--- src/rtl/regfile_32x32_onehot_if.sv ---
// Bus interface for the 32x32 register file: write port, two read ports, status.
// The master drives writes and read addresses; the slave is the register file.
interface regfile_32x32_onehot_if #(
  parameter int WIDTH = 32,
  parameter int DEPTH = 32
);
  logic             wr_en;
  logic [DEPTH-1:0] we_sel;
  logic [WIDTH-1:0] wr_data;
  logic [4:0]       rd_addr_a;
  logic [4:0]       rd_addr_b;
  logic [WIDTH-1:0] rd_data_a;
  logic [WIDTH-1:0] rd_data_b;
  logic             sel_err;
  logic [15:0]      wr_count;

  modport master (
    output wr_en, we_sel, wr_data, rd_addr_a, rd_addr_b,
    input  rd_data_a, rd_data_b, sel_err, wr_count
  );

  modport slave (
    input  wr_en, we_sel, wr_data, rd_addr_a, rd_addr_b,
    output rd_data_a, rd_data_b, sel_err, wr_count
  );
endinterface

--- src/rtl/regfile_32x32_onehot.sv ---
// 32x32 register file written through a one-hot select, with two combinational
// read ports, same-cycle write bypass, select validity checking and a write counter.
module regfile_32x32_onehot #(
  parameter int WIDTH = 32,
  parameter int DEPTH = 32
) (
  input  logic                   clk,
  input  logic                   rst_n,
  regfile_32x32_onehot_if.slave  rf
);

  logic [WIDTH-1:0] r_mem [DEPTH];
  logic             r_sel_err;
  logic [15:0]      r_wr_count;

  logic             w_sel_valid;
  logic             w_commit;
  logic             w_reject;
  logic [WIDTH-1:0] w_rd_a;
  logic [WIDTH-1:0] w_rd_b;

  // Exactly one bit set: nonzero, and clearing the lowest set bit leaves zero.
  assign w_sel_valid = (rf.we_sel != '0) && ((rf.we_sel & (rf.we_sel - 1'b1)) == '0);
  assign w_commit    = rf.wr_en &  w_sel_valid;
  assign w_reject    = rf.wr_en & ~w_sel_valid;

  // NOTE: the array is reset because every register must read 0 after reset;
  // this rules out a RAM macro and keeps the file in flops.
  always_ff @(posedge clk or negedge rst_n) begin
    if (!rst_n) begin
      for (int i = 0; i < DEPTH; i++) r_mem[i] <= '0;
      r_sel_err  <= 1'b0;
      r_wr_count <= '0;
    end else begin
      if (w_commit) begin
        // Entry 0 is never loaded, which keeps it hardwired to zero.
        for (int i = 1; i < DEPTH; i++) begin
          if (rf.we_sel[i]) r_mem[i] <= rf.wr_data;
        end
        if (r_wr_count != 16'hFFFF) r_wr_count <= r_wr_count + 16'd1;
      end
      if (w_reject) r_sel_err <= 1'b1;
    end
  end

  // NOTE: every signal in an always_comb gets a default first so no latch is inferred.
  always_comb begin
    w_rd_a = '0;
    w_rd_b = '0;
    if (rst_n) begin
      if (rf.rd_addr_a != 5'd0) begin
        w_rd_a = (w_commit && rf.we_sel[rf.rd_addr_a]) ? rf.wr_data : r_mem[rf.rd_addr_a];
      end
      if (rf.rd_addr_b != 5'd0) begin
        w_rd_b = (w_commit && rf.we_sel[rf.rd_addr_b]) ? rf.wr_data : r_mem[rf.rd_addr_b];
      end
    end
  end

  assign rf.rd_data_a = w_rd_a;
  assign rf.rd_data_b = w_rd_b;
  assign rf.sel_err   = r_sel_err;
  assign rf.wr_count  = r_wr_count;

endmodule
--- src/flat_wrapper.sv ---
// flat-port wrapper written by rule: the top's interface ports become plain ports
module regfile_32x32_onehot_flat 
#(
  parameter int WIDTH = 32,
  parameter int DEPTH = 32
)
  (clk, rst_n, rf_wr_en, rf_we_sel, rf_wr_data, rf_rd_addr_a, rf_rd_addr_b, rf_rd_data_a, rf_rd_data_b, rf_sel_err, rf_wr_count);
  regfile_32x32_onehot_if #(.WIDTH(WIDTH), .DEPTH(DEPTH)) rf_i ();
  input  logic clk;
  input  logic rst_n;
  input wire logic [$bits(rf_i.wr_en)-1:0] rf_wr_en;
  input wire logic [$bits(rf_i.we_sel)-1:0] rf_we_sel;
  input wire logic [$bits(rf_i.wr_data)-1:0] rf_wr_data;
  input wire logic [$bits(rf_i.rd_addr_a)-1:0] rf_rd_addr_a;
  input wire logic [$bits(rf_i.rd_addr_b)-1:0] rf_rd_addr_b;
  output wire logic [$bits(rf_i.rd_data_a)-1:0] rf_rd_data_a;
  output wire logic [$bits(rf_i.rd_data_b)-1:0] rf_rd_data_b;
  output wire logic [$bits(rf_i.sel_err)-1:0] rf_sel_err;
  output wire logic [$bits(rf_i.wr_count)-1:0] rf_wr_count;
  assign rf_i.wr_en = rf_wr_en;
  assign rf_i.we_sel = rf_we_sel;
  assign rf_i.wr_data = rf_wr_data;
  assign rf_i.rd_addr_a = rf_rd_addr_a;
  assign rf_i.rd_addr_b = rf_rd_addr_b;
  assign rf_rd_data_a = rf_i.rd_data_a;
  assign rf_rd_data_b = rf_i.rd_data_b;
  assign rf_sel_err = rf_i.sel_err;
  assign rf_wr_count = rf_i.wr_count;
  regfile_32x32_onehot #(.WIDTH(WIDTH), .DEPTH(DEPTH)) u_core (.clk(clk), .rst_n(rst_n), .rf(rf_i));
endmodule
--- config.mk ---
export PLATFORM = ihp-sg13g2
export DESIGN_NAME = regfile_32x32_onehot_flat
export DESIGN_NICKNAME = d
export VERILOG_FILES = /design/src/rtl/regfile_32x32_onehot_if.sv /design/src/rtl/regfile_32x32_onehot.sv /design/src/flat_wrapper.sv
export SDC_FILE = /design/constraint.sdc
export NUM_CORES = 2
export LEC_CHECK = 0
export ABC_AREA = 1
export ABC_CLOCK_PERIOD_IN_PS = 2600
export BUFFER_PORTS_ARGS = -buffer_cell sg13g2_buf_4
export CELL_PAD_IN_SITES_DETAIL_PLACEMENT = 1
export CELL_PAD_IN_SITES_GLOBAL_PLACEMENT = 1
export CORE_MARGIN = 22
export CORE_UTILIZATION = 51
export DETAILED_ROUTE_END_ITERATION = 16
export GPL_TIMING_DRIVEN = 0
export PLACE_DENSITY_LB_ADDON = 0.1
export SETUP_SLACK_MARGIN = 0.02
export SYNTH_ARGS = -nofsm -noshare
export SYNTH_HDL_FRONTEND = slang
export SYNTH_SLANG_ARGS = --single-unit
--- constraint.sdc ---
create_clock -name clk -period 2.6 [get_ports clk]
set_input_delay 0.13 -clock clk [delete_from_list [all_inputs] [get_ports clk]]
set_output_delay 0.13 -clock clk [all_outputs]
set_load 0.02 [all_outputs]
--- ihp-sg13g2_excerpts/config.mk ---
# Excerpt of ihp-sg13g2/config.mk
# The design's config.mk overrides what is set with ?=.
export DONT_USE_CELLS += \
sg13g2_lgcp_1 \
sg13g2_sighold \
sg13g2_slgcp_1 \
sg13g2_dfrbp_2
export IO_PLACER_V ?= Metal2
export IO_PLACER_H ?= Metal3
export MIN_ROUTING_LAYER    ?= Metal2
export MAX_ROUTING_LAYER    ?= Metal5
--- ihp-sg13g2_excerpts/tech.lef ---
# Excerpt of ihp-sg13g2/lef/sg13g2_tech.lef
LAYER Metal2
  TYPE ROUTING ;
  DIRECTION VERTICAL ;
  PITCH 0.48 ;
  WIDTH 0.20 ;
END Metal2
LAYER Metal3
  TYPE ROUTING ;
  DIRECTION HORIZONTAL ;
  PITCH 0.42 ;
  WIDTH 0.20 ;
END Metal3
LAYER Metal4
  TYPE ROUTING ;
  DIRECTION VERTICAL ;
  PITCH 0.48 ;
  WIDTH 0.20 ;
END Metal4
LAYER Metal5
  TYPE ROUTING ;
  DIRECTION HORIZONTAL ;
  PITCH 0.42 ;
  WIDTH 0.20 ;
END Metal5
# Excerpt of ihp-sg13g2/lef/sg13g2_stdcell.lef
SITE CoreSite
  CLASS CORE ;
  SIZE 0.48 BY 3.78 ;
END CoreSite
--- ihp-sg13g2_excerpts/setRC.tcl ---
# Excerpt of ihp-sg13g2/setRC.tcl
# kohm/um and pF/um, for estimates until the routed wires are extracted.
set_layer_rc -layer Metal2 -resistance 2.53519E-03 -capacitance 1.69121E-04
set_layer_rc -layer Metal3 -resistance 1.54329E-03 -capacitance 1.82832E-04
set_layer_rc -layer Metal4 -resistance 6.31424E-04 -capacitance 1.66454E-04
set_layer_rc -layer Metal5 -resistance 6.84051E-04 -capacitance 8.57431E-05
set_wire_rc -signal -resistance 2.07259E-03 -capacitance 1.73072E-04
set_wire_rc -clock -resistance 2.48603E-03 -capacitance 1.44812E-04
--- ihp-sg13g2_excerpts/cells.lib ---
/* An excerpt, not the whole library; the values are those that the flow read. Cells: for some kinds
   of gate, the type with the most instances after synthesis. Some cells of the worst setup path
   after synthesis are included. Delay tables are given for some arcs of that path. Everything else
   is left out. */
/* ihp-sg13g2/lib/sg13g2_stdcell_typ_1p20V_25C.lib */
library (sg13g2_stdcell_typ_1p20V_25C) {
  delay_model : table_lookup;
  capacitive_load_unit (1,pf);
  leakage_power_unit : "1pW";
  time_unit : "1ns";
  voltage_unit : "1V";
  nom_temperature : 25;
  nom_voltage : 1.2;
  operating_conditions (sg13g2_stdcell_typ_1p20V_25C) {
    process : 1;
    temperature : 25;
    voltage : 1.2;
  }
  lu_table_template (TIMING_DELAY_7x7ds1) {
    variable_1 : input_net_transition;
    variable_2 : total_output_net_capacitance;
  }
  cell (sg13g2_a21oi_1) {
    area : 9.072;
    cell_leakage_power : 114.477;
    pin (Y) {
      direction : "output";
      function : "!((A1*A2)+B1)";
      max_capacitance : 0.3;
    }
    pin (A1) {
      direction : "input";
      capacitance : 0.00301392;
    }
    pin (A2) {
      direction : "input";
      capacitance : 0.00304949;
    }
    pin (B1) {
      direction : "input";
      capacitance : 0.00287829;
    }
  }
  cell (sg13g2_buf_8) {
    area : 23.5872;
    pin (X) {
      direction : "output";
      function : "A";
      max_capacitance : 2.4;
      timing () {
        related_pin : "A";
        timing_sense : positive_unate;
        timing_type : combinational;
        cell_fall (TIMING_DELAY_7x7ds1) {
          index_1 ("0.0186, 0.0966, 0.174, 0.3294, 0.6408, 1.263, 2.5074");
          index_2 ("0.001, 0.1872, 0.312, 0.5184, 0.864, 1.44, 2.4");
          values ( \
            "0.0630408, 0.128584, 0.164302, 0.222447, 0.319423, 0.480942, 0.749679", \
            "0.100198, 0.166951, 0.202729, 0.260967, 0.357986, 0.519298, 0.787991", \
            "0.124937, 0.193854, 0.229647, 0.287936, 0.384826, 0.546217, 0.814808", \
            "0.160674, 0.234479, 0.270332, 0.328381, 0.425315, 0.58644, 0.855168", \
            "0.209615, 0.292884, 0.329405, 0.386781, 0.483137, 0.643491, 0.912004", \
            "0.270826, 0.368124, 0.405768, 0.465241, 0.5607, 0.720198, 0.98756", \
            "0.347584, 0.465706, 0.509064, 0.569767, 0.666411, 0.82741, 1.09411" \
          );
        }
      }
    }
    pin (A) {
      direction : "input";
      capacitance : 0.00856578;
    }
  }
  cell (sg13g2_dfrbpq_1) {
    area : 48.9888;
    cell_leakage_power : 510.516;
    pin (Q) {
      direction : "output";
      function : "IQ";
      max_capacitance : 0.3;
    }
    pin (CLK) {
      direction : "input";
      capacitance : 0.00276968;
    }
    pin (D) {
      direction : "input";
      capacitance : 0.00141962;
    }
    pin (RESET_B) {
      direction : "input";
      capacitance : 0.00508666;
    }
    ff (IQ,IQN) {
      clear : "RESET_B'";
      clocked_on : "CLK";
      next_state : "D";
    }
  }
  cell (sg13g2_inv_1) {
    area : 5.4432;
    cell_leakage_power : 63.0032;
    pin (Y) {
      direction : "output";
      function : "!(A)";
      max_capacitance : 0.3;
    }
    pin (A) {
      direction : "input";
      capacitance : 0.00286745;
    }
  }
  cell (sg13g2_nor3_2) {
    area : 16.3296;
    pin (Y) {
      direction : "output";
      function : "!(A+B+C)";
      max_capacitance : 0.6;
      timing () {
        related_pin : "B";
        timing_sense : negative_unate;
        timing_type : combinational;
        cell_rise (TIMING_DELAY_7x7ds1) {
          index_1 ("0.0186, 0.0966, 0.174, 0.3294, 0.6408, 1.263, 2.5074");
          index_2 ("0.001, 0.0468, 0.078, 0.1296, 0.216, 0.36, 0.6");
          values ( \
            "0.0646975, 0.269395, 0.406645, 0.633352, 1.01275, 1.64505, 2.69874", \
            "0.0892436, 0.298488, 0.43628, 0.663492, 1.04352, 1.67575, 2.72967", \
            "0.103805, 0.324675, 0.46273, 0.689967, 1.07028, 1.70316, 2.75697", \
            "0.121817, 0.374676, 0.516109, 0.744561, 1.12484, 1.75806, 2.81241", \
            "0.144463, 0.459076, 0.61494, 0.853322, 1.23753, 1.87139, 2.92623", \
            "0.178861, 0.584793, 0.771326, 1.04058, 1.44919, 2.09473, 3.1501", \
            "0.233236, 0.762208, 1.00207, 1.33103, 1.8054, 2.50736, 3.5984" \
          );
        }
      }
    }
    pin (A) {
      direction : "input";
      capacitance : 0.00575969;
    }
    pin (B) {
      direction : "input";
      capacitance : 0.0057518;
    }
    pin (C) {
      direction : "input";
      capacitance : 0.00557185;
    }
  }
  cell (sg13g2_o21ai_1) {
    area : 9.072;
    cell_leakage_power : 126.64;
    pin (Y) {
      direction : "output";
      function : "!((A1+A2)*B1)";
      max_capacitance : 0.3;
    }
    pin (A1) {
      direction : "input";
      capacitance : 0.00337155;
    }
    pin (A2) {
      direction : "input";
      capacitance : 0.0033406;
    }
    pin (B1) {
      direction : "input";
      capacitance : 0.00320963;
    }
  }
}
* Word-level counts from Yosys, hierarchy flattened
Cells that the tools add are included. Widths: inputs -> output; s select.
Storage, ports and cells: word-level logic and storage cells 101, output and inout port bits 81, flip-flop bits (word level) 1009, input port bits 77
Operators by class: $lt $le $gt $ge 4, equality and inequality tests 1, add/sub/neg operators 2, bitwise gates (word level) 6, reductions and logical operators 39, muxes and demuxes 16
Operators by type and width (number):
- $bmux 32 s5 | 2
- $mux 32 | 10
- $reduce_and 2->1 | 32
- $and 32x32->32 | 1
- $logic_not 32->1 | 1
- $reduce_bool 32->1 | 1
- $sub 32x1->32 const B | 1
- $add 16x1->16 const B | 1
- $ne 16x16->1 const B | 1
- $ge 6x6->1 const B | 2
- $lt 5x6->1 const B | 2
- $not 5->6 | 2
- $bmux 1 s5 | 2
- $reduce_bool 5->1 | 2
- $logic_and 1x1->1 | 3
- $and 1x1->1 | 2
- $mux 1 | 2
- $not 1->1 | 1

* Depth between registers and ports, before layout
depth in word-level cells 9, gate-level depth with buffers 23, gate-level depth less buffers 19

* Least setup slack after synthesis
Ideal clock, no wire load.
kind input port to flip-flop, from in rf_we_sel[0], to reg u_core.r_mem[301] (netlist bit), data arrival time 2.014 ns, stages on the path 21, data required time 2.474 ns, path buffers 6, library setup time 0.126 ns, path slack 0.460 ns, cells stage by stage buf_16 -> nor2_2 -> nand4_1 -> nor3_2 -> nand4_1 -> nor3_2 -> nand4_1 -> nor3_2 -> nand2_1 -> nand2_2 -> nand2_2 -> nor3_2 -> buf_8 -> nand2_2 -> buf_8 -> buf_16 -> nor2_2 -> buf_16 -> buf_16 -> nand2_2 -> o21ai_1
Between the ends: word-level cells in the longest chain between the ends 6, elaborated cells on any way between the ends 7, those cells by class add/sub (1); bitwise (2); reduce/logical (4)
RTL lines:
- from (decl) | line flat_wrapper.sv:12 | input wire logic [$bits(rf_i.we_sel)-1:0] rf_we_sel;
- $sub 32x1->32 | line regfile_32x32_onehot.sv:23 | assign w_sel_valid = (rf.we_sel != '0) && ((rf.we_sel & (rf.we_sel - 1'b1)) == '0);
- $and 32x32->32 | line regfile_32x32_onehot.sv:23
- $logic_not 32->1 | line regfile_32x32_onehot.sv:23
- $logic_and 1x1->1 (*) | line regfile_32x32_onehot.sv:23
- $and 1x1->1 (*) | line regfile_32x32_onehot.sv:24 | assign w_commit = rf.wr_en & w_sel_valid;
- $reduce_and 2->1 (no source line) (*)
- to (signal, indexed assignment) | line regfile_32x32_onehot.sv:38 | if (rf.we_sel[i]) r_mem[i] <= rf.wr_data;
- to (decl) | line regfile_32x32_onehot.sv:12 | logic [WIDTH-1:0] r_mem [DEPTH];
Mark *: on every way between the ends. The rest lies on a longest branch, timed or not. A chain may end at the register's enable or synchronous reset.

* Worst setup path in the final report
from in rf_rd_addr_a[1], to out rf_rd_data_a[10]
Between the ends: word-level cells in the longest chain between the ends 7, elaborated cells on any way between the ends 11, those cells by class mux (8); bitwise (1); reduce/logical (2)
RTL lines:
- from (decl) | line flat_wrapper.sv:14 | input wire logic [$bits(rf_i.rd_addr_a)-1:0] rf_rd_addr_a;
- $not 5->6 (implied by the code) | line regfile_32x32_onehot.sv:52 | w_rd_a = (w_commit && rf.we_sel[rf.rd_addr_a]) ? rf.wr_data : r_mem[rf.rd_addr_a];
- $bmux 32 s5 | line regfile_32x32_onehot.sv:52
- $mux 32 (implied by the code) (2 in a row) | line regfile_32x32_onehot.sv:52
- $mux 32 | line regfile_32x32_onehot.sv:52
- $mux 32 (*) | line regfile_32x32_onehot.sv:51 | if (rf.rd_addr_a != 5'd0) begin
- $mux 32 (*) | line regfile_32x32_onehot.sv:50 | if (rst_n) begin
- to (decl) | line flat_wrapper.sv:16 | output wire logic [$bits(rf_i.rd_data_a)-1:0] rf_rd_data_a;
Mark *: on every way between the ends. The rest lies on a longest branch, timed or not. The select of a mux whose other input is x is not followed.

* Cells and area after synthesis, for the excerpt's cell types
Cells by type:
- o21ai_1 | number 1810, area of all instances 16420.3 sq um
- inv_1 | number 1047, area of all instances 5699.0 sq um
- dfrbpq_1 | number 1009, area of all instances 49429.7 sq um
- a21oi_1 | number 824, area of all instances 7475.3 sq um
- buf_8 | number 96, area of all instances 2264.4 sq um
- nor3_2 | number 6, area of all instances 98.0 sq um
- types not in the excerpt (23) | number 3212, area of all instances 38717.7 sq um
- total | number 8004, area of all instances 120104.5 sq um

* Worst setup path after synthesis, arc by arc
Ideal clock, no wire load.
Start of the path: kind input port to flip-flop, input arrival 0.1300 ns
Arcs:
- buf_16 | arc A->X, edges fall->fall, slew at the input 0.0000 ns, fanout 5, output load 0.0178 pF, arc delay 0.0573 ns
- nor2_2 | arc A->Y, edges fall->rise, slew at the input 0.0187 ns, fanout 3, output load 0.0085 pF, arc delay 0.0619 ns
- nand4_1 | arc A->Y, edges rise->fall, slew at the input 0.0528 ns, fanout 2, output load 0.0082 pF, arc delay 0.1273 ns
- nor3_2 | arc C->Y, edges fall->rise, slew at the input 0.1295 ns, fanout 4, output load 0.0123 pF, arc delay 0.1301 ns
- nand4_1 | arc A->Y, edges rise->fall, slew at the input 0.1267 ns, fanout 3, output load 0.0116 pF, arc delay 0.1809 ns
- nor3_2 | arc C->Y, edges fall->rise, slew at the input 0.1715 ns, fanout 3, output load 0.0088 pF, arc delay 0.1224 ns
- nand4_1 | arc A->Y, edges rise->fall, slew at the input 0.1125 ns, fanout 2, output load 0.0082 pF, arc delay 0.1483 ns
- nor3_2 | arc C->Y, edges fall->rise, slew at the input 0.1369 ns, fanout 3, output load 0.0088 pF, arc delay 0.1150 ns
- nand2_1 | arc A->Y, edges rise->fall, slew at the input 0.1078 ns, fanout 1, output load 0.0055 pF, arc delay 0.0781 ns
- nand2_2 | arc A->Y, edges fall->rise, slew at the input 0.0588 ns, fanout 2, output load 0.0090 pF, arc delay 0.0438 ns
- nand2_2 | arc B->Y, edges rise->fall, slew at the input 0.0360 ns, fanout 1, output load 0.0058 pF, arc delay 0.0495 ns
- nor3_2 | arc B->Y, edges fall->rise, slew at the input 0.0326 ns, fanout 1, output load 0.0087 pF, arc delay 0.1037 ns
- buf_8 | arc A->X, edges rise->rise, slew at the input 0.0925 ns, fanout 7, output load 0.0225 pF, arc delay 0.1002 ns
- nand2_2 | arc A->Y, edges rise->fall, slew at the input 0.0281 ns, fanout 1, output load 0.0084 pF, arc delay 0.0470 ns
- buf_8 | arc A->X, edges fall->fall, slew at the input 0.0390 ns, fanout 5, output load 0.0613 pF, arc delay 0.0941 ns
- buf_16 | arc A->X, edges fall->fall, slew at the input 0.0388 ns, fanout 10, output load 0.0547 pF, arc delay 0.0823 ns
- nor2_2 | arc B->Y, edges fall->rise, slew at the input 0.0268 ns, fanout 1, output load 0.0173 pF, arc delay 0.0840 ns
- buf_16 | arc A->X, edges rise->rise, slew at the input 0.0897 ns, fanout 10, output load 0.1157 pF, arc delay 0.1133 ns
- buf_16 | arc A->X, edges rise->rise, slew at the input 0.0450 ns, fanout 10, output load 0.0568 pF, arc delay 0.0798 ns
- nand2_2 | arc A->Y, edges rise->fall, slew at the input 0.0291 ns, fanout 1, output load 0.0031 pF, arc delay 0.0354 ns
- o21ai_1 | arc B1->Y, edges fall->rise, slew at the input 0.0244 ns, fanout 1, output load 0.0014 pF, arc delay 0.0294 ns
At the end point: data arrival time 2.0138 ns, data required time 2.4737 ns, path slack 0.4599 ns

==> results.toml <==
[worst_hold_path]
min_path_cells = 3
hp-class = "input pin to flip-flop"

[timing]
drv_slew = 0
rsz0062_at_grt = "true"
drv_fanout = 5
fin_ws_ns = -0.208
clock_skew_ns = 0.000716
hold_viol = 0
finalCriticalPeriod_ns = 2.81
max_slew_margin = 0.660
worst_slew_pin_slew_ns = 0.853
setup_viol = 223
max_freq_mhz = 356
finalCritPeriodShare = 1.08
setup_tns_ns = -8.92

[die]
core_area_sq_mm = 0.235
die-area_sq_mm = 0.280
die_w_um = 529
die_h_um = 529
initial_core_util = 0.512
nWellTaps = 0
io_pins = 158
rows = 128

[critical_path]
r2r_end = "u_core.rf.wr_count[10]$_DFFE_PN0P_"
worstPathArrival_ns = 2.68
reg2regPathDepth = 23
cp_slowest_cell = "buf_1"
worst-path-max-fanout = 8
crit-reg2reg-launch = "u_core.rf.wr_count[1]$_DFFE_PN0P_"
slowest_delay_ns = 0.53
cp_cell_sequence = "buf_2 > inv_1 > buf_1 > buf_1 > buf_1 > a21oi_1 > o21ai_1 > nand3_1 > nand3_1 > nand4_1 > o21ai_1 > nand2_1 > nand2_2 > nor2_2 > buf_4"
critPathKind = "input pin to output pin"
required_ns = 2.47
crit_top_cell = "buf_1"
path_depth = 15
crit_family = "buffers and inverters"
cp-endpoint = "rf_rd_data_a[10]"
cp-end-kind = "output pin"
startpoint = "rf_rd_addr_a[1]"
start_kind = "input pin"
regToRegSetupSlack_ns = 0.28
crit_buf_inv = 6

[clocking]
root_buffer = "buf_16"
cts.sinks = 1009
cts_tree = "built"
cts_max_path_buffers = 4
cts.clk_slew.worst_paths_ns = 0.03
htreeDepth = 5
insertion_delay_ns = 0.44
cts_inserted_buffers = 176

[finish]
stdcell_area_sq_mm = 0.146
drive_gt1_frac = 0.263
final_nets = 9340
num-fill-cells = 15000
syn2layout_area_growth_pct = 21.2
instances_no_fill = 9287
fin_util = 0.620

[routing]
drtAntennaViolNets = 0
metal2_length_mm = 213
dr.first_iter.drc_count = 14800
wl_mm = 687
wl_per_cell_um = 74.0
dr.pass1.iters = 10
vias = 81100
post-route-drc-count = 0
metal4_length_mm = 157
vias_per_cell = 8.74
wl_metal3_mm = 271

[global_route]
grt_pass1_wl_mm = 860
grt_pass1_vias = 70600
grtUsageTotal = 0.304
antenna_found_initial = 19
grt_max_degree = 17
grt-ovfl-total = 0

[pwr]
power_density_mw_per_mm2 = 274
p_leak_nw = 6040
ir_drop_mv = 11.3
p_total_mw = 39.8

[outcome]
violations = "max-fanout violations, negative setup slack"
status = "complete, but fails checks"

[yosys]
yosys_warnings = 1
syn_inst = 8004
synth_seq_area_share = 0.412
ys_ff_latch = 1009
ys_types = 29
netlist_area_sq_mm = 0.120
syn_avg_cell_area_sq_um = 15.0
syn_nets = 8081

[placement]
portBuffers = 97
hpwl_mm = 551
place_area_sq_mm = 0.128
dp_cells = 8986
gp_congestion = 0.710

[flow_run]
cap_violations = 0
-- Yosys cell counts --
master / number / area, sq um
a221oi_1: 59 / 856
inv_2: 10 / 72.6
inv_4: 1 / 10.9
xnor2_1: 15 / 218
nand3_1: 412 / 3740
nor2_2: 30 / 327
nand2b_1: 8 / 72.6
nor2_1: 176 / 1280
nand2_1: 606 / 4400
nor2b_1: 5 / 45.4
nor2b_2: 4 / 50.8
and3_1: 3 / 38.1
nor4_1: 3 / 32.7
buf_4: 11 / 160
buf_2: 10 / 90.7
buf_1: 430 / 3120
o21ai_1: 1810 / 16400
buf_16: 248 / 11200
nor3_1: 9 / 81.6
buf_8: 96 / 2260
inv_1: 1047 / 5700
nand2_2: 817 / 8890
nor3_2: 6 / 98.0
a22oi_1: 233 / 2530
dfrbpq_1: 1009 / 49400
a21o_1: 73 / 927
and2_1: 2 / 18.1
nand4_1: 47 / 512
a21oi_1: 824 / 7480
-- per-layer routing --
layer / GRT usage / part of all wire
Metal2: 0.553 / 0.31
Metal5: 0.0411 / 0.066
Metal4: 0.180 / 0.23
Metal3: 0.465 / 0.40
-- metrics by stage --
| stage | hold WS (ns) | worst slack, ns |
|---|---|---|
| after floorplan | 0.227 | 0.460 |
| after global placement | 0.276 | -5.73 |
| after detailed placement | 0.280 | -2.16 |
| after CTS | 0.000388 | -0.0974 |
| after global routing | 0.0137 | -0.218 |
| final | 0.0916 | -0.208 |
-- worst register-to-register path: stages, from the launching register on --
cell	delay, ns
dfrbpq_1	0.22
nand2_2	0.08
nor2_2	0.09
nand2_2	0.07
nor2_2	0.09
nand2_2	0.09
nor2_2	0.09
nand2_2	0.07
nor2_2	0.08
nand2_2	0.07
nor2_2	0.08
and2_1	0.13
nand2_1	0.10
nor2_2	0.08
inv_1	0.04
nor2_1	0.08
nand2_1	0.06
nand3_1	0.08
buf_8	0.10
buf_2	0.13
buf_8	0.10
buf_2	0.12
nand2_1	0.08
o21ai_1	0.05
-- where the power goes --
| part | total, mW | switching (mW) | internal (mW) |
|---|---|---|---|
| combinational | 5.44 | 4.01 | 1.43 |
| clock | 15.6 | 5.63 | 9.98 |
| sequential | 18.8 | 0.0000000219 | 18.8 |
-- layout by cell type (no fill, tap or decap), drive strengths merged --
cell type,count
o21ai,1810
nand4,47
xnor2,15
a21oi,824
a21o,73
inv,1059
a221oi,59
nand2b,8
dlygate4sd3,41
antennanp,23
and2,2
nor2b,9
dfrbpq,1009
a22oi,233
nor4,3
nor3,15
and3,3
nor2,206
nand2,1423
nand3,412
buf,2013
-- cell type report --
type / instances / area, sq um / share of cell area
Clock buffer: 178 / 8070 / 0.0555
Clock inverter: 1 / 5.44 / 0.0000374
Multi-Input combinational cell: 5142 / 48700 / 0.335
Timing Repair Buffer: 1089 / 14700 / 0.101
Sequential cell: 1009 / 49400 / 0.340
Antenna cell: 23 / 125 / 0.000860
Buffer: 787 / 18600 / 0.128
Inverter: 1058 / 5830 / 0.0400
-- flip-flops by register name (all words and copies together), names as in the netlist --
name	count
u_core.r_mem	992
u_core.rf.sel_err	1
u_core.rf.wr_count	16
-- worst min-delay path by stage --
stage / start / endpoint / slack [ns]
2_1_floorplan: rst_n / u_core.r_mem[0]$_DFFE_PN0P_ / 0.23
3_3_place_gp: u_core.rf.sel_err$_DFFE_PN0P_ / u_core.rf.sel_err$_DFFE_PN0P_ / 0.28
3_5_place_dp: u_core.rf.sel_err$_DFFE_PN0P_ / u_core.rf.sel_err$_DFFE_PN0P_ / 0.28
4_1_cts: rf_we_sel[19] / u_core.r_mem[386]$_DFFE_PN0P_ / 0.0004
5_1_grt: rf_we_sel[19] / u_core.r_mem[386]$_DFFE_PN0P_ / 0.01
6_report: rf_wr_data[2] / u_core.r_mem[386]$_DFFE_PN0P_ / 0.09
-- logic make-up after synthesis --
logic type,Yosys count,synth area share
buffers and inverters,1853,0.189
AO/OA/AOI/OAI,2999,0.235
XOR/XNOR,15,0.00181
flip-flops,1009,0.412
AND/OR/NAND/NOR,2128,0.163
-- timing repair --
item	CTS	global route
resized for setup	1434	288
setup endpoints to repair	1059	989
setup buffers	48	27
hold buffers	41	0
endpoints found under the hold margin	212	0
pin swaps	106	95
Power figures use the tool's default switching activity.
